## src/rtl/vga_fetch_ctrl.sv

```systemverilog
// Raster timing and background-ROM address sequencer for the display path.
// Coordinates and syncs are delayed to line up with the ROM data word.
module vga_fetch_ctrl #(
  parameter int unsigned H_ACTIVE   = 1280,
  parameter int unsigned H_FP       = 64,
  parameter int unsigned H_SYNC     = 136,
  parameter int unsigned H_BP       = 200,
  parameter int unsigned V_ACTIVE   = 800,
  parameter int unsigned V_FP       = 1,
  parameter int unsigned V_SYNC     = 3,
  parameter int unsigned V_BP       = 24,
  parameter int unsigned BORDER     = 10,
  parameter int unsigned SCALE_LOG2 = 2,
  parameter int unsigned IMG_W      = 315,
  parameter int unsigned ROM_LAT    = 1,
  parameter int unsigned ADDR_W     = 16
) (
  input  logic              clk,
  input  logic              rst_n,
  output logic [ADDR_W-1:0] rom_addr,
  output logic [10:0]       draw_x,
  output logic [9:0]        draw_y,
  output logic              active,
  output logic              hsync,
  output logic              vsync,
  output logic              frame_start
);

  localparam int unsigned H_TOTAL = H_ACTIVE + H_FP + H_SYNC + H_BP;
  localparam int unsigned V_TOTAL = V_ACTIVE + V_FP + V_SYNC + V_BP;
  localparam int unsigned DLY     = ROM_LAT + 1;

  localparam logic [10:0] H_LAST  = 11'(H_TOTAL - 1);
  localparam logic [10:0] H_VIS   = 11'(H_ACTIVE);
  localparam logic [10:0] HS_BEG  = 11'(H_ACTIVE + H_FP);
  localparam logic [10:0] HS_END  = 11'(H_ACTIVE + H_FP + H_SYNC);
  localparam logic [10:0] HI_BEG  = 11'(BORDER);
  localparam logic [10:0] HI_END  = 11'(H_ACTIVE - BORDER - 1);

  localparam logic [9:0]  V_LAST  = 10'(V_TOTAL - 1);
  localparam logic [9:0]  V_VIS   = 10'(V_ACTIVE);
  localparam logic [9:0]  VS_BEG  = 10'(V_ACTIVE + V_FP);
  localparam logic [9:0]  VS_END  = 10'(V_ACTIVE + V_FP + V_SYNC);
  localparam logic [9:0]  VI_BEG  = 10'(BORDER);
  localparam logic [9:0]  VI_END  = 10'(V_ACTIVE - BORDER - 1);

  localparam logic [SCALE_LOG2-1:0] SUB_MAX = '1;
  localparam logic [SCALE_LOG2-1:0] SUB_ONE = SCALE_LOG2'(1);
  localparam logic [ADDR_W-1:0]     IMG_STEP = ADDR_W'(IMG_W);
  localparam logic [ADDR_W-1:0]     ADDR_ONE = ADDR_W'(1);

  typedef struct packed {
    logic        fs;
    logic        vs;
    logic        hs;
    logic        act;
    logic [9:0]  y;
    logic [10:0] x;
  } tap_t;

  localparam tap_t TAP_RST = '{fs: 1'b0, vs: 1'b1, hs: 1'b1, act: 1'b0, y: '0, x: '0};

  logic [10:0]             hcnt_q, hcnt_d;
  logic [9:0]              vcnt_q, vcnt_d;
  logic [SCALE_LOG2-1:0]   sub_x_q, sub_x_d;
  logic [SCALE_LOG2-1:0]   sub_y_q, sub_y_d;
  logic [ADDR_W-1:0]       row_base_q, row_base_d;
  logic [ADDR_W-1:0]       cur_addr_q, cur_addr_d;
  logic [ADDR_W-1:0]       rom_addr_q;
  tap_t                    tap_d;
  tap_t                    pipe_q [DLY];

  logic h_wrap, f_wrap;
  logic in_line, in_px, line_end, last_line;

  always_comb begin
    h_wrap = (hcnt_q == H_LAST);
    f_wrap = h_wrap && (vcnt_q == V_LAST);
    hcnt_d = h_wrap ? '0 : hcnt_q + 11'd1;
    vcnt_d = vcnt_q;
    if (h_wrap) begin
      vcnt_d = (vcnt_q == V_LAST) ? '0 : vcnt_q + 10'd1;
    end
  end

  always_comb begin
    in_line   = (vcnt_q >= VI_BEG) && (vcnt_q <= VI_END);
    in_px     = in_line && (hcnt_q >= HI_BEG) && (hcnt_q <= HI_END);
    line_end  = in_line && (hcnt_q == HI_END);
    last_line = (vcnt_q == VI_END);
  end

  // cur_addr_q is the address of the pixel at (hcnt_q, vcnt_q); rom_addr_q
  // registers it once more, which is the first stage of the alignment delay.
  always_comb begin
    sub_x_d    = sub_x_q;
    sub_y_d    = sub_y_q;
    row_base_d = row_base_q;
    cur_addr_d = cur_addr_q;
    if (f_wrap) begin
      sub_x_d    = '0;
      sub_y_d    = '0;
      row_base_d = '0;
      cur_addr_d = '0;
    end else if (line_end) begin
      sub_x_d = '0;
      // The final interior line holds its address so the frame never steps past the image.
      if (!last_line) begin
        if (sub_y_q == SUB_MAX) begin
          sub_y_d    = '0;
          row_base_d = row_base_q + IMG_STEP;
          cur_addr_d = row_base_q + IMG_STEP;
        end else begin
          sub_y_d    = sub_y_q + SUB_ONE;
          cur_addr_d = row_base_q;
        end
      end
    end else if (in_px) begin
      sub_x_d = sub_x_q + SUB_ONE;
      if (sub_x_q == SUB_MAX) begin
        cur_addr_d = cur_addr_q + ADDR_ONE;
      end
    end
  end

  always_comb begin
    tap_d     = TAP_RST;
    tap_d.x   = hcnt_q;
    tap_d.y   = vcnt_q;
    tap_d.act = (hcnt_q < H_VIS) && (vcnt_q < V_VIS);
    tap_d.hs  = !((hcnt_q >= HS_BEG) && (hcnt_q < HS_END));
    tap_d.vs  = !((vcnt_q >= VS_BEG) && (vcnt_q < VS_END));
    tap_d.fs  = (hcnt_q == '0) && (vcnt_q == '0);
  end

  always_ff @(posedge clk or negedge rst_n) begin
    if (!rst_n) begin
      hcnt_q     <= '0;
      vcnt_q     <= '0;
      sub_x_q    <= '0;
      sub_y_q    <= '0;
      row_base_q <= '0;
      cur_addr_q <= '0;
      rom_addr_q <= '0;
    end else begin
      hcnt_q     <= hcnt_d;
      vcnt_q     <= vcnt_d;
      sub_x_q    <= sub_x_d;
      sub_y_q    <= sub_y_d;
      row_base_q <= row_base_d;
      cur_addr_q <= cur_addr_d;
      rom_addr_q <= cur_addr_q;
    end
  end

  always_ff @(posedge clk or negedge rst_n) begin
    if (!rst_n) begin
      for (int unsigned i = 0; i < DLY; i++) begin
        pipe_q[i] <= TAP_RST;
      end
    end else begin
      pipe_q[0] <= tap_d;
      for (int unsigned i = 1; i < DLY; i++) begin
        pipe_q[i] <= pipe_q[i-1];
      end
    end
  end

  assign rom_addr    = rom_addr_q;
  assign draw_x      = pipe_q[DLY-1].x;
  assign draw_y      = pipe_q[DLY-1].y;
  assign active      = pipe_q[DLY-1].act;
  assign hsync       = pipe_q[DLY-1].hs;
  assign vsync       = pipe_q[DLY-1].vs;
  assign frame_start = pipe_q[DLY-1].fs;

endmodule

```

## config.mk

```make
export PLATFORM = ihp-sg13g2
export DESIGN_NAME = vga_fetch_ctrl
export DESIGN_NICKNAME = d
export VERILOG_FILES = /design/src/rtl/vga_fetch_ctrl.sv
export SDC_FILE = /design/constraint.sdc
export NUM_CORES = 1
export LEC_CHECK = 0
export BUFFER_PORTS_ARGS = -buffer_cell sg13g2_buf_2
export CAP_MARGIN = 0
export CORE_UTILIZATION = 50
export CTS_CLUSTER_DIAMETER = 40
export DETAILED_ROUTE_END_ITERATION = 7
export PLACE_DENSITY = 0.71
export SYNTH_ARGS = -nofsm -noshare
export SYNTH_HDL_FRONTEND = slang
export SYNTH_SLANG_ARGS = --single-unit
```

## constraint.sdc

```tcl
create_clock -name clk -period 1.7 [get_ports clk]
set_input_delay 0.255 -clock clk [delete_from_list [all_inputs] [get_ports clk]]
set_output_delay 0.255 -clock clk [all_outputs]
set_load 0.005 [all_outputs]
```

==> impl_metrics.tcl, run 1 <==
set metrics [dict create \
    syn-num-nets 543 \
    required_ns 1.92 \
    arrival_ns 1.80 \
    min_period_over_period_pct 93.0 \
    numCtsBuffers 49 \
    synthesis.area_um2 10200 \
    metal4_usage_pct 0.157 \
    place_ws_ns 0.0347 \
    start_util_pct 51.2 \
    viasPerCell 6.35 \
    wirelength_um 16700 \
    clock_latency_ns 0.37 \
    ys_types 31 \
    p_int_mw 6.69 \
    grt_usage_pct 7.57 \
    synth_top_cell_by_area "dfrbpq_1" \
    syn_inst 541 \
    num_io_pins 43 \
    clock_sinks 123 \
    violations "max-fanout violations" \
    dieArea_um2 31600 \
    final_nets 654 \
    finalMaxSlewViolations 0 \
    period_needed_ns 1.58 \
    grt_pass1_wl_um 27700 \
    clockBufferDepth 3 \
    worstMarginPinSlew_ns 0.265 \
    cp-endpoint "cur_addr_q[15]" \
    clk_pin_slew_ns 0.02 \
    power_switching_mw 1.11 \
    clkPwrFrac_pct 49.5 \
    drv_fanout 1 \
    rr_endpoint "cur_addr_q[15]" \
    firstDrtPassIters 4 \
    power_mw 7.80 \
    dp_cells 592 \
    rows 37 \
    antenna_found_initial 0 \
    max_cap_viol_count 0 \
    pwr-share-seq_pct 49.8 \
    power.density_nw_per_um2 644 \
    startpoint_type "register" \
    dp_hpwl_um 11800 \
    h-tree-depth 5 \
    worstSetupEndpointType "register" \
    rr_startpoint "cur_addr_q[0]" \
    grt_max_degree 17 \
    first_global_vias 4222 \
    use_metal2_pct 20.4 \
    yosysSeqAreaShare_pct 59.0 \
    fin_cells 655 \
    io_buffer_count 42 \
    drc 0 \
    wl_per_cell_um 25.5 \
    synth_area_leaders "dfrbpq_1 59%, o21ai_1 6.6%, a21oi_1 3.2%, buf_8 2.5%, nor2_1 2.1%" \
    hold_path.class "input pin to async pin" \
    metal3_usage_pct 10.8 \
    fmax_ghz 0.632 \
    crit_fanout 8 \
    max_slew_margin_pct 89.5 \
    drtIter0Drc 229 \
    top_usage_layer "Metal2" \
    fp.dieH_um 178 \
    ir_drop_uv 11000 \
    yosysTopAreaCellShare_pct 59.0 \
    hold_viol 0 \
    critPathLaunch "cur_addr_q[0]" \
    ys_warn_count 1 \
    areaGrowthSynthToFinish_pct 18.6 \
    postSynthAreaPerCell_um2 18.9 \
    cts_root_buffer "buf_8" \
    finalSetupViolations 0 \
    fillers 980 \
    antennaDiodeCount 0 \
    ant_nets 0 \
    swShare_pct 14.3 \
    synth-seq-cells 123 \
    p_leak_nw 583 \
    core_area_um2 19900 \
    die_w_um 178 \
    overflow 0 \
    crit_type "register to register" \
    nWellTaps 0 \
    drive_above_1_share_pct 18.8 \
    cts_tree "built" \
    worst_slack_ns 0.118 \
    reg2reg_slack_ns 0.12 \
    p_comb_share_pct 0.7 \
    place_congestion 0.451 \
    fin_skew_ns 0.0122 \
    via_count 4160 \
    reg2reg_depth 7 \
    outcome "finished with violations" \
]
## cell usage in the layout (no fill, tap or decap), drive strengths merged
cell type / n
and4: 4
nand3: 21
xor2: 14
a22oi: 1
or2: 6
xnor2: 14
nand4: 11
nand2: 32
and2: 11
o21ai: 74
and3: 7
nor2b: 7
nor2: 31
buf: 171
nor4: 11
nand3b: 5
inv: 24
a221oi: 2
dfrbpq: 123
nor3: 18
a21oi: 36
a21o: 17
nand2b: 15
## layer usage
| metal | routed length (µm) | up-vias |
|---|---|---|
| Metal1 | - | 2157 |
| Metal2 | 9310 | 1864 |
| Metal3 | 6760 | 137 |
| Metal4 | 656 | 2 |
| Metal5 | 6 | - |
## worst max-delay path, stage by stage (launching register included)
cell      delay [ns]
dfrbpq_1        0.27
nand3_1         0.20
nor4_2          0.21
and3_2          0.24
nand4_1         0.22
nor4_1          0.17
o21ai_1         0.09
o21ai_1         0.05
## how the worst min path moves through the flow
stage	depth (start not counted)	from	endpoint	slack, ns
floorplan	0	pipe_q[46]	active	0.18
global placement	0	pipe_q[43]	draw_y[7]	0.18
detailed placement	0	pipe_q[33]	draw_x[8]	0.18
CTS	1	rst_n	draw_x[2]	0.17
global route	1	rst_n	draw_x[2]	0.14
finish	1	rst_n	draw_x[2]	0.16
## state kept, by name, summed over array words and instances, names as in the netlist
signal	count
rom_addr	16
frame_start	1
vsync	1
cur_addr_q	16
vcnt_q	10
sub_x_q	2
draw_y	10
draw_x	11
hcnt_q	11
row_base_q	16
pipe_q	25
sub_y_q	2
active	1
hsync	1
## synth_stat cells
| master | n |
|---|---|
| nor2_1 | 30 |
| a21o_1 | 17 |
| nand4_1 | 11 |
| and3_1 | 7 |
| buf_1 | 28 |
| nand3b_1 | 5 |
| buf_2 | 12 |
| nor2b_2 | 1 |
| nand2b_1 | 15 |
| nor4_1 | 6 |
| dfrbpq_1 | 123 |
| buf_8 | 11 |
| nor2b_1 | 6 |
| buf_4 | 11 |
| inv_1 | 19 |
| a21oi_1 | 36 |
| a22oi_1 | 1 |
| nor2_2 | 1 |
| xor2_1 | 14 |
| and4_1 | 4 |
| nor3_1 | 18 |
| o21ai_1 | 74 |
| and2_1 | 11 |
| or2_2 | 1 |
| a221oi_1 | 2 |
| or2_1 | 5 |
| nand2_2 | 3 |
| xnor2_1 | 14 |
| nor4_2 | 5 |
| nand2_1 | 29 |
| nand3_1 | 21 |
## what timing repair did
action | in CTS | in global routing
hold buffers | 0 | 0
endpoints found under the setup margin | 0 | 27
resized for setup | 0 | 8
setup buffers | 0 | 9
hold endpoints to repair | 0 | 0
## area by class of cell
cell class	instances	area, µm²	share of cell area (%)
clock buffers	49	1500	12.4
clock inverters	5	27.2	0.225
inverters	19	103	0.854
multi-input cells	337	3350	27.7
flip-flops and latches	123	6030	49.8
repair buffers	122	1090	8.98
## logic make-up (layout without fill, tap and decap cells)
kind of cell | count (synthesis) | in the layout | synth area share (%)
xor gates and xnor gates | 28 | 28 | 3.98
and+or+nand+nor | 179 | 179 | 16.5
buffers and inverters | 81 | 195 | 8.17
DFF | 123 | 123 | 59.0
AOI/OAI and AO/OA | 130 | 130 | 12.3
## through the flow
stage               utilization [%]  setup TNS (ns)  hold WS [ns]  cell area (µm²)
global route                   60.7         -0.0210         0.140            12100
floorplan                         -               0         0.184            10200
CTS                            60.3               0         0.171            12000
finish                         60.7               0         0.160            12100
detailed placement             52.6               0         0.184            10500
global placement               52.6               0         0.184            10500
## power by group through the flow
stage / Clock, mW / Sequential [mW] / Combinational, mW
after floorplan: 0 / 3.92 / 0.0000583
after global placement: 0 / 3.91 / 0.0508
after detailed placement: 0 / 3.91 / 0.0523
after CTS: 3.90 / 3.88 / 0.0528
after global routing: 4.06 / 3.88 / 0.0573
final: 3.86 / 3.89 / 0.0513
(Power assumes the default switching activity.)
==> run 2, diff against run 1 <==
--- a/config.mk
+++ b/config.mk
@@ -7,10 +7,10 @@
 export LEC_CHECK = 0
 export BUFFER_PORTS_ARGS = -buffer_cell sg13g2_buf_2
 export CAP_MARGIN = 0
-export CORE_UTILIZATION = 50
+export CORE_UTILIZATION = 59
 export CTS_CLUSTER_DIAMETER = 40
 export DETAILED_ROUTE_END_ITERATION = 7
-export PLACE_DENSITY = 0.71
+export PLACE_DENSITY = 0.82
 export SYNTH_ARGS = -nofsm -noshare
 export SYNTH_HDL_FRONTEND = slang
 export SYNTH_SLANG_ARGS = --single-unit
==> run 2 against run 1 <==
Against the previous run:
- core utilization is 7.1 points higher
- highest routed layer unchanged
- the flow still finishes with violations (max-fanout violations)
- sequential share of layout area increased by 3.0 points
- power shrank 21%
- final cell count up 0.15%
==> impl_metrics.tcl, run 2 (synthesis gave the netlist of run 1 again) <==
set metrics [dict create \
    required_ns 1.99 \
    ant_nets 0 \
    hold_path.class "input pin to async pin" \
    max_flop_register "pipe_q" \
    final_nets 655 \
    power.density_nw_per_um2 540 \
    via_count 4327 \
    cts_hold_buf 0 \
    p_leak_nw 414 \
    core_area_um2 16800 \
    io_buffer_count 42 \
    largest_reg_flops 25 \
    worstSetupEndpointType "register" \
    dp_cells 596 \
    final_cell_mix "122 x dfrbpq_1, 74 x o21ai_1, 69 x buf_1, 49 x buf_2" \
    metal2_length_um 9640 \
    design_area_um2 11400 \
    routed-wl-metal3_um 6870 \
    drc 0 \
    drv_fanout 1 \
    clock_sinks 123 \
    swShare_pct 14.3 \
    fin_cells 656 \
    dieArea_um2 27700 \
    clock_latency_ns 0.42 \
    place_congestion 0.473 \
    overflow 0 \
    clk_pin_slew_ns 0.04 \
    finalSetupViolations 0 \
    power_mw 6.17 \
    crit_fanout 7 \
    min_period_over_period_pct 93.7 \
    antenna_found_initial 0 \
    nWellTaps 0 \
    fmax_ghz 0.628 \
    power_switching_mw 0.880 \
    firstDrtPassIters 5 \
    max_slew_margin_pct 90.1 \
    cp-endpoint "cur_addr_q[15]" \
    wirelength_um 17300 \
    ir_drop_uv 5160 \
    drtIter0Drc 430 \
    top_layer "Metal5" \
    violations "max-fanout violations" \
    p_int_mw 5.29 \
    hold_viol 0 \
    viasPerCell 6.60 \
    areaGrowthSynthToFinish_pct 11.9 \
    dpl-instance-area_um2 10500 \
    final.setup.tns_ns 0 \
    numCtsBuffers 49 \
    max_cap_viol_count 0 \
    fin_skew_ns 0.0107 \
    rr_endpoint "cur_addr_q[15]" \
    first_global_vias 4188 \
    rows 34 \
    period_needed_ns 1.59 \
    outcome "finished with violations" \
    antennaDiodeCount 0 \
    h-tree-depth 5 \
    clkPwrFrac_pct 36.4 \
    final_common_cell "dfrbpq_1" \
    drive_above_1_share_pct 18.3 \
    die_w_um 167 \
    grt_pass1_wl_um 27900 \
    rr_startpoint "cur_addr_q[2]" \
    fin_util_pct 67.8 \
    worstMarginPinSlew_ns 0.248 \
    wl_per_cell_um 26.4 \
    p_comb_share_pct 0.8 \
    reg2reg_depth 7 \
    arrival_ns 1.88 \
    reg2reg_slack_ns 0.11 \
    grt_max_degree 17 \
    fp.dieH_um 167 \
    cts_tree "built" \
    cts_root_buffer "buf_4" \
    dp_hpwl_um 11800 \
    crit_type "register to register" \
    clockBufferDepth 3 \
    pwr-share-seq_pct 62.8 \
    fillers 752 \
    startpoint_type "register" \
    start_util_pct 60.6 \
    wl_metal4_um 762 \
    grt_usage_pct 8.58 \
    critPathLaunch "cur_addr_q[2]" \
    num_io_pins 43 \
    finalMaxSlewViolations 0 \
]
[run 2: worst min path at each step]
stage	cells past startpoint	slack [ns]	from	endpoint
final	1	0.12	rst_n	row_base_q[5]
after global routing	1	0.10	rst_n	row_base_q[5]
after CTS	1	0.12	rst_n	row_base_q[5]
after detailed placement	0	0.18	pipe_q[33]	draw_x[8]
after global placement	0	0.18	pipe_q[33]	draw_x[8]
after floorplan	0	0.18	pipe_q[46]	active
[run 2: power by group through the flow]
stage	registers [mW]	logic, mW	clock network [mW]
finish	3.87	0.0496	2.24
global placement	3.91	0.0473	0
detailed placement	3.91	0.0500	0
floorplan	3.92	0.0000583	0
CTS	3.87	0.0510	2.27
global route	3.87	0.0555	2.42
[run 2: metrics by stage]
step	hold slack (ns)	setup WS [ns]
after global routing	0.104	-0.00875
after detailed placement	0.184	0.0664
after CTS	0.123	0.0540
final	0.122	0.108
after floorplan	0.184	0.271
after global placement	0.184	0.134
[run 2: routing by layer]
metal | global-route usage (%) | vias to the layer above
Metal1 | - | 2159
Metal2 | 24.2 | 2007
Metal3 | 11.7 | 159
Metal4 | 0 | 2
Metal5 | 0 | -
[run 2: worst max-delay path, stage by stage, from the launching register on]
cell and delay (ns):
dfrbpq_1 0.23, nand3_1 0.18, nor4_2 0.25, and3_1 0.26, nand4_1 0.24, nor4_1 0.16, o21ai_1 0.10, o21ai_1 0.05
[run 2: what timing repair did]
| item | in CTS | in global routing |
|---|---|---|
| endpoints found under the setup margin | 0 | 34 |
| hold endpoints to repair | 0 | 0 |
| setup buffers | 0 | 6 |
| resized for setup | 0 | 7 |
[run 2: layout make-up]
class,instances,area (µm²),share of cell area [%]
Multi-Input combinational cell,337,3370,29.5
Clock buffer,49,856,7.50
Inverter,19,103,0.905
Timing Repair Buffer,123,1040,9.07
Clock inverter,5,27.2,0.238
Sequential cell,123,6030,52.8
==> run 3, diff against run 2 <==
--- a/config.mk
+++ b/config.mk
@@ -7,10 +7,10 @@
 export LEC_CHECK = 0
 export BUFFER_PORTS_ARGS = -buffer_cell sg13g2_buf_2
 export CAP_MARGIN = 0
-export CORE_UTILIZATION = 59
+export CORE_UTILIZATION = 53
 export CTS_CLUSTER_DIAMETER = 40
 export DETAILED_ROUTE_END_ITERATION = 7
-export PLACE_DENSITY = 0.82
+export PLACE_DENSITY_LB_ADDON = 0.1
 export SYNTH_ARGS = -nofsm -noshare
 export SYNTH_HDL_FRONTEND = slang
 export SYNTH_SLANG_ARGS = --single-unit
==> constraint.sdc (replaced) <==
create_clock -name clk -period 1.4 [get_ports clk]
set_input_delay 0.21 -clock clk [delete_from_list [all_inputs] [get_ports clk]]
set_output_delay 0.21 -clock clk [all_outputs]
set_load 0.005 [all_outputs]
==> run 3 against run 2 <==
Against the previous run:
- the flow finishes with violations (max-fanout violations, negative setup slack)
- final cell count rose by 11%
- first-iteration DRC count fell by 35%
- global-route usage fell by 0.53 points
- worst hold slack improved by 0.050 ns
- setup slack got worse by 0.17 ns
- flip-flop and latch count did not move
- non-clock buffer count rose by 71
- sequential share of layout area fell by 4.1 points
- critical endpoint unchanged
- largest cell class unchanged
==> impl_metrics.tcl, run 3 (synthesis gave the netlist of run 1 again) <==
set metrics [dict create \
    crit_fanout 6 \
    firstDrtPassIters 4 \
    p_leak_nw 483 \
    num_io_pins 43 \
    hold_path.class "input pin to async pin" \
    crit_type "register to register" \
    viasPerCell 6.05 \
    grt_max_degree 17 \
    clock_latency_ns 0.42 \
    max_cap_viol_count 0 \
    min_period_over_period_pct 105 \
    power.density_nw_per_um2 602 \
    required_ns 1.69 \
    metal3_usage_pct 13.2 \
    io_buffer_count 42 \
    fmax_ghz 0.682 \
    max_flop_register "pipe_q" \
    ir_drop_uv 6570 \
    first_global_vias 4495 \
    violations "max-fanout violations, negative setup slack" \
    wl_metal4_um 568 \
    largest_reg_flops 25 \
    rows 36 \
    die_w_um 174 \
    drc 0 \
    arrival_ns 1.76 \
    antennaDiodeCount 0 \
    grt_pass1_wl_um 28500 \
    max_slew_margin_pct 91.2 \
    use_metal2_pct 19.7 \
    worstMarginPinSlew_ns 0.220 \
    cts_root_buffer "buf_4" \
    clock_sinks 123 \
    finalMaxSlewViolations 0 \
    drtIter0Drc 279 \
    final_cell_mix "111 x dfrbpq_1, 103 x buf_1, 74 x o21ai_1, 66 x buf_2, 42 x buf_4" \
    startpoint_type "register" \
    clk_pin_slew_ns 0.04 \
    finalSetupViolations 24 \
    wl_per_cell_um 24.6 \
    antenna_found_initial 0 \
    hold_viol 0 \
    fin_skew_ns 0.00871 \
    fillers 894 \
    cp_slowest_cell "nor4_2" \
    overflow 0 \
    h-tree-depth 5 \
    ant_nets 0 \
    dieArea_um2 30200 \
    numCtsBuffers 49 \
    slowest_delay_ns 0.22 \
    worstSetupEndpointType "register" \
    final_common_cell "dfrbpq_1" \
    cts_tree "built" \
    crit_chain "nand3_1 > nor4_2 > and3_1 > nand4_1 > buf_4 > nor4_2 > o21ai_1 > o21ai_1" \
    place_ws_ns -0.0912 \
    power_mw 7.49 \
    wirelength_um 17900 \
    metal4_usage_pct 0.0597 \
    final_nets 726 \
    grt_usage_pct 8.05 \
    period_needed_ns 1.47 \
    top_usage_layer "Metal2" \
    via_count 4401 \
    nWellTaps 0 \
    fin_cells 727 \
    start_util_pct 54.3 \
    grt_setup_unrepaired "yes" \
    metal2_length_um 9140 \
    fp.dieH_um 174 \
    place_congestion 0.466 \
    worst_slack_ns -0.0662 \
    dp_cells 647 \
    drv_fanout 1 \
    path_delay_family "simple AND/OR/NAND/NOR gates" \
    drive_above_1_share_pct 28.2 \
    cts_hold_buf 0 \
    clockBufferDepth 3 \
    critPathBufInv 1 \
    core_area_um2 18800 \
    dp_hpwl_um 12600 \
    areaGrowthSynthToFinish_pct 21.8 \
    routed-wl-metal3_um 8160 \
    outcome "finished with violations" \
]
==> run 3: metrics by stage <==
step | hold slack [ns] | setup TNS, ns | instance area (µm²) | util (%)
after floorplan | 0.184 | -0.0506 | 10200 | -
after global placement | 0.184 | -0.381 | 10900 | 58.0
after detailed placement | 0.184 | -1.84 | 10900 | 58.1
after CTS | 0.180 | -0.365 | 12100 | 64.3
after global routing | 0.172 | -4.63 | 12400 | 66.1
final | 0.173 | -0.481 | 12400 | 66.1
==> run 3: layout make-up <==
cell class                 instances  area [µm²]  share of cell area [%]
multi-input combinational        337        3540                    28.5
clock buffer                      49         856                    6.89
sequential                       123        6050                    48.6
timing repair buffer             194        1850                    14.9
inverter                          19         103                   0.832
clock inverter                     5        27.2                   0.219
==> run 3: worst reg2reg max path, stage delays in order (launching register included) <==
cell and delay, ns:
dfrbpq_2 0.21, nand3_1 0.13, nor4_2 0.22, and3_1 0.21
nand4_1 0.14, buf_4 0.13, nor4_2 0.15, o21ai_1 0.10
o21ai_1 0.05
==> run 3: routing by layer <==
metal / share of wire, % / up-vias
Metal4: 3.2 / 2
Metal1: - / 2300
Metal5: 0.011 / -
Metal3: 46 / 116
Metal2: 51 / 1983
==> run 3: path summary, 6_finish.rpt <==
path	start	end	slack (ns)	cells past startpoint
min in group clk	pipe_q[48]	vsync	0.19	0
worst max-delay path	cur_addr_q[1]	cur_addr_q[15]	-0.07	8
worst min-delay path	rst_n	rom_addr[7]	0.17	2
max in group asynchronous	rst_n	cur_addr_q[5]	0.87	4
worst max register to register	cur_addr_q[1]	cur_addr_q[15]	-0.07	8
worst min register to register	pipe_q[48]	vsync	0.19	0
==> run 3: what timing repair did <==
action	in CTS	in global routing
pin swaps	26	59
setup endpoints to repair	36	45
setup buffers	13	16
gates resized for setup	38	44
==> run 3: power breakdown <==
group | switching (mW) | internal (mW)
registers | 0 | 4.71
logic | 0.0474 | 0.0121
clock network | 1.01 | 1.70
